[config.mk]
export PLATFORM = ihp-sg13g2
export DESIGN_NAME = tt_sweep_ctrl
export DESIGN_NICKNAME = d
export VERILOG_FILES = /design/src/rtl/tt_sweep_pkg.sv /design/src/rtl/tt_settle_timer.sv /design/src/rtl/tt_sweep_ctrl.sv
export SDC_FILE = /design/constraint.sdc
export NUM_CORES = 1
export LEC_CHECK = 0
export BUFFER_PORTS_ARGS = -buffer_cell sg13g2_buf_2
export CAP_MARGIN = 30
export CORE_MARGIN = 20
export CORE_UTILIZATION = 58
export DETAILED_ROUTE_END_ITERATION = 8
export PLACE_DENSITY = 0.91
export SLEW_MARGIN = 15
export SYNTH_ARGS = -nofsm -noshare
export SYNTH_HDL_FRONTEND = slang
export SYNTH_SLANG_ARGS = --single-unit
[constraint.sdc]
create_clock -name clk -period 1.6 [get_ports clk]
set_input_delay 0.24 -clock clk [delete_from_list [all_inputs] [get_ports clk]]
set_output_delay 0.24 -clock clk [all_outputs]
set_load 0.02 [all_outputs]
[src/rtl/tt_sweep_pkg.sv]
// Shared constants and state encoding for the truth-table sweep controller.
package tt_sweep_pkg;

    localparam int NUM_VECS = 16;
    localparam int VEC_W    = 4;
    localparam int TT_W     = 16;

    typedef enum logic [1:0] {
        IDLE   = 2'd0,
        SETTLE = 2'd1,
        SAMPLE = 2'd2,
        DONE   = 2'd3
    } sweep_state_t;

endpackage

[src/rtl/tt_settle_timer.sv]
// Loadable settle down-counter; zero flags the end of the settle window.
module tt_settle_timer #(
    parameter int TIMER_W = 8
) (
    input  logic               clk,
    input  logic               rst,
    input  logic               load,
    input  logic               dec,
    input  logic [TIMER_W-1:0] load_val,
    output logic               zero
);

    logic [TIMER_W-1:0] count;

    // Load takes priority; decrement saturates at zero.
    always_ff @(posedge clk) begin
        if (rst) begin
            count <= '0;
        end else if (load) begin
            count <= load_val;
        end else if (dec && (count != '0)) begin
            count <= count - 1'b1;
        end
    end

    assign zero = (count == '0);

endmodule

[src/rtl/tt_sweep_ctrl.sv]
// Exhaustive 4-input gate sweep: drives vectors 0..15, waits a settle time,
// samples the gate output and compares the measured table with the expected one.
// Optional macro TT_SWEEP_FIRST_FAIL_EN adds first-mismatch index reporting.
//
// state  | meaning
// IDLE   | waiting for start_i
// SETTLE | vec_o held, settle timer running
// SAMPLE | gate output written into tt_captured_o[vec_o]
// DONE   | one-cycle done_o pulse, pass_o updated
module tt_sweep_ctrl
    import tt_sweep_pkg::*;
#(
    parameter int SETTLE_CYCLES = 2,
    parameter int TIMER_W       = 8
) (
    input  logic             clk,
    input  logic             rst,
    input  logic             start_i,
    input  logic             abort_i,
    input  logic [TT_W-1:0]  tt_expected_i,
    output logic [VEC_W-1:0] vec_o,
    input  logic             gate_out_i,
    output logic             busy_o,
    output logic             done_o,
    output logic             pass_o,
`ifdef TT_SWEEP_FIRST_FAIL_EN
    output logic             first_fail_valid_o,
    output logic [VEC_W-1:0] first_fail_idx_o,
`endif
    output logic [TT_W-1:0]  tt_captured_o
);

    localparam logic [VEC_W-1:0]   LAST_VEC   = VEC_W'(NUM_VECS - 1);
    localparam logic [TIMER_W-1:0] SETTLE_RLD = TIMER_W'(SETTLE_CYCLES - 1);

    sweep_state_t    state;
    logic [TT_W-1:0] tt_exp_q;
    logic [TT_W-1:0] cap_next;
    logic            timer_load;
    logic            timer_dec;
    logic            timer_zero;

    // Timer reloads on start-accept and after every non-final sample.
    always_comb begin
        timer_load = 1'b0;
        timer_dec  = 1'b0;
        if (state == IDLE && start_i) begin
            timer_load = 1'b1;
        end else if (state == SAMPLE && !abort_i && vec_o != LAST_VEC) begin
            timer_load = 1'b1;
        end else if (state == SETTLE) begin
            timer_dec = 1'b1;
        end
    end

    // Captured table including the bit being sampled this cycle, so pass_o
    // can be decided on the same edge as the final sample.
    always_comb begin
        cap_next        = tt_captured_o;
        cap_next[vec_o] = gate_out_i;
    end

    tt_settle_timer #(
        .TIMER_W (TIMER_W)
    ) u_timer (
        .clk      (clk),
        .rst      (rst),
        .load     (timer_load),
        .dec      (timer_dec),
        .load_val (SETTLE_RLD),
        .zero     (timer_zero)
    );

    // Sweep FSM with registered outputs.
    always_ff @(posedge clk) begin
        if (rst) begin
            state              <= IDLE;
            vec_o              <= '0;
            busy_o             <= 1'b0;
            done_o             <= 1'b0;
            pass_o             <= 1'b0;
            tt_captured_o      <= '0;
            tt_exp_q           <= '0;
`ifdef TT_SWEEP_FIRST_FAIL_EN
            first_fail_valid_o <= 1'b0;
            first_fail_idx_o   <= '0;
`endif
        end else begin
            done_o <= 1'b0;
            case (state)
                IDLE: begin
                    if (start_i) begin
                        tt_exp_q           <= tt_expected_i;
                        tt_captured_o      <= '0;
                        vec_o              <= '0;
                        busy_o             <= 1'b1;
                        state              <= SETTLE;
`ifdef TT_SWEEP_FIRST_FAIL_EN
                        first_fail_valid_o <= 1'b0;
                        first_fail_idx_o   <= '0;
`endif
                    end
                end
                SETTLE: begin
                    if (abort_i) begin
                        state  <= IDLE;
                        vec_o  <= '0;
                        busy_o <= 1'b0;
                    end else if (timer_zero) begin
                        state <= SAMPLE;
                    end
                end
                SAMPLE: begin
                    if (abort_i) begin
                        state  <= IDLE;
                        vec_o  <= '0;
                        busy_o <= 1'b0;
                    end else begin
                        tt_captured_o <= cap_next;
`ifdef TT_SWEEP_FIRST_FAIL_EN
                        if (!first_fail_valid_o && (gate_out_i != tt_exp_q[vec_o])) begin
                            first_fail_valid_o <= 1'b1;
                            first_fail_idx_o   <= vec_o;
                        end
`endif
                        if (vec_o == LAST_VEC) begin
                            state  <= DONE;
                            done_o <= 1'b1;
                            busy_o <= 1'b0;
                            vec_o  <= '0;
                            pass_o <= (cap_next == tt_exp_q);
                        end else begin
                            vec_o <= vec_o + 1'b1;
                            state <= SETTLE;
                        end
                    end
                end
                DONE: begin
                    state <= IDLE;
                end
                default: begin
                    state <= IDLE;
                end
            endcase
        end
    end

endmodule
==> results.yml, run 1 <==
sta:
  hold_viol: 0
  maxSlewHeadroom_pct: 89.6
  drv_fanout: 0
  slew_viol_final: 0
  tightest_slew_ns: 0.261
  fin_crit_sh_pct: 94.3
  finalSetupTns_ns: 0
  finalSetupViolations: 0
  finalCriticalPeriod_ns: 1.51
  rsz0062_at_grt: "false"
  fin_hold_ws_ns: 0.172
  finClkSkew_ns: 0.0112
  max_freq_ghz: 0.663
clocking:
  cts_tree: "built"
  hold_buffers: 0
  clk_path_buf_depth: 2
  worstSkewPairLatency_ns: 0.24
  clk_pin_slew_ns: 0.06
  cts_sinks: 49
  htreeDepth: 3
  clockRootBuffer: "buf_4"
  cts_made_buffers: 9
floorplan:
  num_rows: 25
  dieHeight_um: 138
  fp.coreArea_um2: 9210
  dieArea_um2: 19000
  taps: 0
  fp.dieW_um: 138
  start_util_pct: 60.2
  io_pins: 44
logic_synthesis:
  synth_seq_cells: 49
  synthMuxAreaShare_pct: 1.01
  yosys_warnings: 1
  synth_xor_area_share_pct: 2.10
  synth-compound-area-share_pct: 17.4
  syn-cell-area_um2: 5540
  synth_comb_area_leader: "simple AND/OR/NAND/NOR gates"
  yosys-top-cells-count: "nor2_1, dfrbpq_1, o21ai_1, nand2_1, a21oi_1"
  yosysSeqAreaShare_pct: 43.3
  syn_inst: 377
  synth-simple-area-share_pct: 29.2
  synth_cell_types: 39
  synth_largest_area_cell: "dfrbpq_1"
  avgSynthCellArea_um2: 14.7
  yosys_most_used_dff: "dfrbpq_1"
  synthTopCellsByArea: "dfrbpq_1, nor2_1, o21ai_1"
  synth_top_area_share_pct: 43.3
  synth_most_common_cell: "nor2_1"
detailed_routing:
  first_pass_iters: 5
  drc: 0
  vias: 3005
  ant_nets: 0
  wl_per_cell_um: 23.2
  drt_iter0_markers: 274
  viasPerCell: 6.05
  wl_um: 11500
hold_path:
  hp-class: "input port to register"
power:
  p_per_area_nw_per_um2: 376
  p_leak_uw: 0.199
  ir_worst_vdd_mv: 4.09
placed_design:
  gp_congestion: 0.515
  dp.cells: 479
  dp_hpwl_um: 9160
  port_buffers: 43
finish:
  layout-drive-gt1-share_pct: 13.3
  utilization_pct: 69.4
  syn_to_final_growth_pct: 15.3
  antenna_cells: 0
  nNetsFinal: 513
  stdcell_count: 497
setup_path:
  reg2reg_slack_ns: 0.09
  critPathKind: "register to register"
  cp_max_fo: 8
  cp.arrival_ns: 1.62
  start_kind: "register"
  end_kind: "register"
  required_ns: 1.71
run:
  drv_cap: 0
global_route:
  overflow: 0
  grt_pass1_wl_um: 18100
  grt_use_metal4_pct: 0
  metal3_usage_pct: 12.6
  busiest_layer: "Metal2"
  antenna_found_initial: 0
  gr-usage-metal2_pct: 21.8
  grt_pass1_vias: 2874
  grt_max_degree: 9
  track_usage_pct: 8.31
outcome:
  status: "completed"
through the flow:
step | cell area [µm²] | power, µW | setup WS [ns]
CTS | 6370 | 2410 | 0.116
global route | 6390 | 2480 | 0.0381
floorplan | 5890 | 1860 | 0.324
global placement | 6200 | 1910 | 0.272
detailed placement | 6200 | 1920 | 0.163
finish | 6390 | 2400 | 0.0906
timing repair:
action                     4_1_cts  5_1_grt
setup endpoints to repair        0        1
gates resized for setup          0        1
hold endpoints to repair         0        0
setup buffers                    0        2
power breakdown:
group | internal [µW] | total, µW | switching (µW)
combinational | 70.8 | 186 | 115
clock | 221 | 502 | 281
sequential | 1690 | 1710 | 24.5
worst max-delay path, stage by stage (launching register included):
cell	delay (ns)
dfrbpq_1	0.28
nand2_2	0.16
buf_1	0.13
o21ai_1	0.16
nand4_1	0.19
nor4_2	0.17
nand4_1	0.17
o21ai_1	0.12
routing by layer:
layer / wire length [µm] / part of all wire [%] / vias up
Metal1: - / - / 1528
Metal4: 786 / 6.8 / 5
Metal3: 4990 / 43 / 138
Metal2: 5720 / 50 / 1334
Metal5: 12 / 0.10 / -
final timing paths:
| kind | start | endpoint | cells after the start |
|---|---|---|---|
| hold / removal | abort_i | state[1]$_SDFFE_PP0P_ | 2 |
| setup / recovery | vec_o[3]$_SDFFE_PP0P_ | pass_o$_SDFFE_PP0P_ | 7 |
| setup reg to reg | vec_o[3]$_SDFFE_PP0P_ | pass_o$_SDFFE_PP0P_ | 7 |
| hold reg to reg | u_timer.count[7]$_SDFFE_PP0P_ | u_timer.count[7]$_SDFFE_PP0P_ | 2 |
registers in the layout (all words and copies together) (netlist names):
| name | cells |
|---|---|
| tt_captured_o | 16 |
| tt_exp_q | 16 |
| u_timer.count | 8 |
| vec_o | 4 |
| state | 2 |
| busy_o | 1 |
| done_o | 1 |
| pass_o | 1 |
area by class of cell:
cell class | instances | area (µm²)
Inverter | 7 | 38.1
Clock inverter | 7 | 38.1
Clock buffer | 9 | 131
Fill cell | 479 | 2820
Multi-Input combinational cell | 295 | 2760
Sequential cell | 49 | 2400
Tie cell | 49 | 356
Timing Repair Buffer | 81 | 666
cell families after synthesis:
logic type	Yosys count
XOR/XNOR	8
AO/OA/AOI/OAI	100
multiplexers	3
other	1
buffers and inverters	32
AND/OR/NAND/NOR	184
flip-flops	49
placed cells by master, fill, tap and decap left out, types with 16 or more instances in the layout:
cell type	n
a21oi_1	36
a22oi_1	16
buf_1	38
buf_2	43
dfrbpq_1	49
nand2_1	38
nor2_1	55
nor2b_1	20
o21ai_1	42
tiehi	49
Power figures use the tool's default switching activity.
==> run 2: changes to the inputs <==
- GPL_TIMING_DRIVEN: unset -> 0
- SKIP_LAST_GASP: unset -> 1
==> run 2 against run 1 <==
Against the previous run:
- final cell count rose by 1.8%
- via count increased by 3.1%
- clock skew fell by 0.0055 ns
- clock power is 1% lower
- largest power group unchanged
- setup slack got worse by 0.067 ns
- critical path type unchanged
- hold slack about the same
- global-route usage is 0.15 points higher
- sequential power about the same
- total power up 0.26%
==> results.yml, run 2 (same netlist as run 1, synthesis figures left out) <==
outcome:
  status: "completed"
floorplan:
  dieArea_um2: 19000
  dieHeight_um: 138
  io_pins: 44
  num_rows: 25
  fp.coreArea_um2: 9210
  fp.dieW_um: 138
  start_util_pct: 60.2
  taps: 0
hold_path:
  hp-class: "input port to register"
global_route:
  grt_pass1_wl_um: 18400
  grt_pass1_vias: 2950
  antenna_found_initial: 0
  grt_max_degree: 9
  track_usage_pct: 8.47
  overflow: 0
sta:
  hold_viol: 0
  finClkSkew_ns: 0.00574
  finalSetupTns_ns: 0
  finalCriticalPeriod_ns: 1.58
  maxSlewHeadroom_pct: 89.3
  max_freq_ghz: 0.635
  drv_fanout: 0
  tightest_slew_ns: 0.268
  finalSetupViolations: 0
  fin_crit_sh_pct: 98.5
  slew_viol_final: 0
  rsz0062_at_grt: "true"
detailed_routing:
  drt-metal2-wl_um: 5790
  wl_um: 12000
  wl_metal4_um: 1010
  drc: 0
  ant_nets: 0
  viasPerCell: 6.12
  drt_iter0_markers: 251
  wl_metal3_um: 5070
  first_pass_iters: 5
  vias: 3097
  wl_per_cell_um: 23.6
finish:
  utilization_pct: 72.3
  nNetsFinal: 522
  reg_top3: "tt_captured_o: 16 flops, tt_exp_q: 16 flops, u_timer.count: 8 flops"
  final_common_cell: "nor2_1"
  antenna_cells: 0
  syn_to_final_growth_pct: 20.2
  final_cell_mix: "nor2_1, buf_2, tiehi, dfrbpq_1, o21ai_1"
  layout-drive-gt1-share_pct: 18.4
setup_path:
  worstPathCellList: "buf_16 -> buf_2 -> nand2_2 -> buf_1 -> o21ai_1 -> nand4_1 -> nor4_2 -> nand4_1 -> o21ai_1"
  reg2reg_slack_ns: 0.02
  path_delay_family: "simple AND/OR/NAND/NOR gates"
  cp.arrival_ns: 1.67
  required_ns: 1.69
  critPathBufInv: 3
  cp_max_fo: 8
  timing.rr.end: "pass_o$_SDFFE_PP0P_"
  crit_cells: 9
  critPathKind: "register to register"
  cp-endpoint: "pass_o$_SDFFE_PP0P_"
  critical-path-max-stage-delay_ns: 0.23
  reg2reg_from: "vec_o[1]$_SDFFE_PP0P_"
  crit_start: "vec_o[1]$_SDFFE_PP0P_"
  end_kind: "register"
  worst_path_max_delay_cell: "dfrbpq_2"
  worstRegToRegCells: 9
  start_kind: "register"
placed_design:
  dp_hpwl_um: 9320
  gp_congestion: 0.508
  port_buffers: 41
clocking:
  clk_path_buf_depth: 2
  clockRootBuffer: "buf_4"
  htreeDepth: 3
  cts_made_buffers: 9
  cts_tree: "built"
  hold_buffers: 0
  clk_pin_slew_ns: 0.05
  worstSkewPairLatency_ns: 0.24
  cts_sinks: 49
run:
  drv_cap: 0
power:
  p_leak_uw: 0.195
  ir_worst_vdd_mv: 4.49
  p_per_area_nw_per_um2: 362
  finalPower_uw: 2410
[run 2: cell count changes in the layout (fill, tap and decap cells not counted), sizes merged]
cell,before,now
buf,90,99
[run 2: through the flow]
stage / instances / setup slack (ns) / hold slack (ns) / area, µm²
final: 506 / 0.0240 / 0.171 / 6660
after global routing: 506 / -0.0209 / 0.147 / 6660
after CTS: 505 / 0.0000757 / 0.157 / 6620
after detailed placement: 489 / -0.129 / 0.290 / 6430
after global placement: 466 / 0.188 / 0.277 / 6260
after floorplan: 425 / 0.324 / 0.265 / 5890
[run 2: cell type report]
cell class                 count  area, µm²
multi-input combinational    295       2780
fill                         435       2550
sequential                    49       2410
timing repair buffer          65        575
tie                           49        356
buffer                        25        339
clock buffer                   9        131
clock inverter                 7       38.1
inverter                       7       38.1
[run 2: repair_timing]
action	CTS	global route
endpoints found under the setup margin	1	9
resized for setup	8	10
cloned	0	0
pin swaps	1	4
setup buffers	0	1
[run 2: worst min path at each step]
| stage | start | to | cells past startpoint |
|---|---|---|---|
| finish | abort_i | state[1]$_SDFFE_PP0P_ | 2 |
| CTS | abort_i | state[1]$_SDFFE_PP0P_ | 2 |
| global placement | u_timer.count[7]$_SDFFE_PP0P_ | u_timer.count[7]$_SDFFE_PP0P_ | 2 |
| global route | abort_i | state[1]$_SDFFE_PP0P_ | 2 |
| detailed placement | u_timer.count[7]$_SDFFE_PP0P_ | u_timer.count[7]$_SDFFE_PP0P_ | 2 |
| floorplan | u_timer.count[7]$_SDFFE_PP0P_ | u_timer.count[7]$_SDFFE_PP0P_ | 2 |
[run 2: layer usage]
metal / vias up / track usage, % / share of wire, %
Metal1: 1550 / - / -
Metal2: 1356 / 21.6 / 48
Metal3: 180 / 13.0 / 42
Metal4: 11 / 0.466 / 8.4
Metal5: - / 0 / 0.75
[run 2: report_power, final]
group / switching (µW) / internal [µW] / total [µW]
logic: 121 / 76.2 / 197
registers: 24.0 / 1690 / 1710
clock network: 276 / 221 / 496
==> run 3: changes to the inputs <==
- CORE_UTILIZATION: 58 -> 45
- PLACE_DENSITY: 0.91 -> 0.75
==> run 3 against run 2 <==
Against the previous run:
- sequential share of layout area decreased by 0.52 points
- largest cell class unchanged
- global-route usage fell by 1.0 points
- routed wire length up 2.1%
- critical endpoint unchanged
- final cell count rose by 0.59%
==> results.yml, run 3 (same netlist as run 1, synthesis figures left out) <==
outcome:
  status: "completed"
clocking:
  cts_tree: "built"
  worstSkewPairLatency_ns: 0.24
  clk_path_buf_depth: 2
  clk_pin_slew_ns: 0.05
  cts_sinks: 49
  cts_made_buffers: 9
  htreeDepth: 3
  clockRootBuffer: "buf_4"
finish:
  reg_top3: "tt_captured_o: 16 flops, tt_exp_q: 16 flops, u_timer.count: 8 flops"
  final_cell_mix: "nor2_1, buf_2, tiehi, dfrbpq_1, o21ai_1"
  utilization_pct: 57.8
  stdcell_count: 509
  final_common_cell: "nor2_1"
  syn_to_final_growth_pct: 21.9
  layout-drive-gt1-share_pct: 18.7
  nNetsFinal: 525
  fillers: 683
  antenna_cells: 0
setup_path:
  cp_max_fo: 8
  cp.arrival_ns: 1.60
  end_kind: "register"
  required_ns: 1.70
  critPathKind: "register to register"
  start_kind: "register"
sta:
  drv_fanout: 0
  maxSlewHeadroom_pct: 88.2
  slew_viol_final: 0
  rsz0062_at_grt: "true"
  max_freq_ghz: 0.666
  finClkSkew_ns: 0.00978
  worst_slack_ns: 0.0979
  hold_viol: 0
  finalSetupTns_ns: 0
  finalCriticalPeriod_ns: 1.50
  finalSetupViolations: 0
  tightest_slew_ns: 0.296
  fin_crit_sh_pct: 93.9
floorplan:
  dieArea_um2: 22800
  num_rows: 28
  taps: 0
  start_util_pct: 47.4
  dieHeight_um: 151
  fp.dieW_um: 151
  io_pins: 44
  fp.coreArea_um2: 11700
power:
  p_leak_uw: 0.336
  p_per_area_nw_per_um2: 359
  finalPower_uw: 2420
  ir_worst_vdd_mv: 3.75
detailed_routing:
  drt_iter0_markers: 225
  first_pass_iters: 5
  wl_um: 12200
  drc: 0
  viasPerCell: 5.97
  vias: 3039
  ant_nets: 0
  wl_per_cell_um: 24.0
placed_design:
  dp_hpwl_um: 9640
  place_ws_ns: -0.170
  port_buffers: 41
  gp_congestion: 0.491
  dp.cells: 489
global_route:
  grt_max_degree: 9
  antenna_found_initial: 0
  track_usage_pct: 7.47
  grt_pass1_wl_um: 18900
  grt_pass1_vias: 2991
  overflow: 0
run:
  drv_cap: 0
hold_path:
  hp-class: "input port to register"
## run 3: layer usage
layer	vias to the layer above	routed length, µm	track usage [%]
Metal5	-	13	0
Metal4	4	738	0.349
Metal2	1337	6000	18.0
Metal3	143	5450	12.2
Metal1	1555	-	-
## run 3: area by class of cell
type                    instances  area [µm²]  share of cell area, %
multi-input cells             295        2770                   41.0
flip-flops and latches         49        2410                   35.6
clock inverters                 7        38.1                  0.564
plain buffers                  25         339                   5.02
inverters                       7        38.1                  0.564
tie cells                      49         356                   5.26
clock buffers                   9         131                   1.93
repair buffers                 68         680                   10.1
## run 3: report_power, final
group / internal, µW / switching [µW]
sequential: 1690 / 24.2
clock: 221 / 292
combinational: 76.6 / 120
## run 3: what timing repair did
action / in CTS / in global routing
hold buffers: 0 / 0
endpoints found under the setup margin: 1 / 9
pin swaps: 6 / 9
gates resized for setup: 13 / 17
gates cloned: 0 / 0
setup buffers: 0 / 4
## run 3: worst max-delay path, stage by stage, from the launching register on
cell      delay [ns]
dfrbpq_2        0.20
buf_8           0.08
buf_8           0.08
nand2b_1        0.09
buf_4           0.09
buf_8           0.08
o21ai_1         0.08
nand4_1         0.14
nor4_2          0.19
nand4_1         0.19
o21ai_1         0.13
## run 3: path summary, 6_finish.rpt
kind	start	end	slack, ns	cells past startpoint
setup / recovery	vec_o[3]$_SDFFE_PP0P_	pass_o$_SDFFE_PP0P_	0.1	10
hold / removal	tt_expected_i[4]	tt_exp_q[4]$_SDFFE_PP0P_	0.17	3
setup reg to reg	vec_o[3]$_SDFFE_PP0P_	pass_o$_SDFFE_PP0P_	0.1	10
hold reg to reg	u_timer.count[7]$_SDFFE_PP0P_	u_timer.count[7]$_SDFFE_PP0P_	0.30	2
## run 3: through the flow
stage                     hold WS [ns]  instance area, µm²
after floorplan                  0.265                5890
after global placement           0.279                6260
after detailed placement         0.283                6430
after CTS                        0.154                6630
after global routing             0.139                6760
final                            0.167                6760
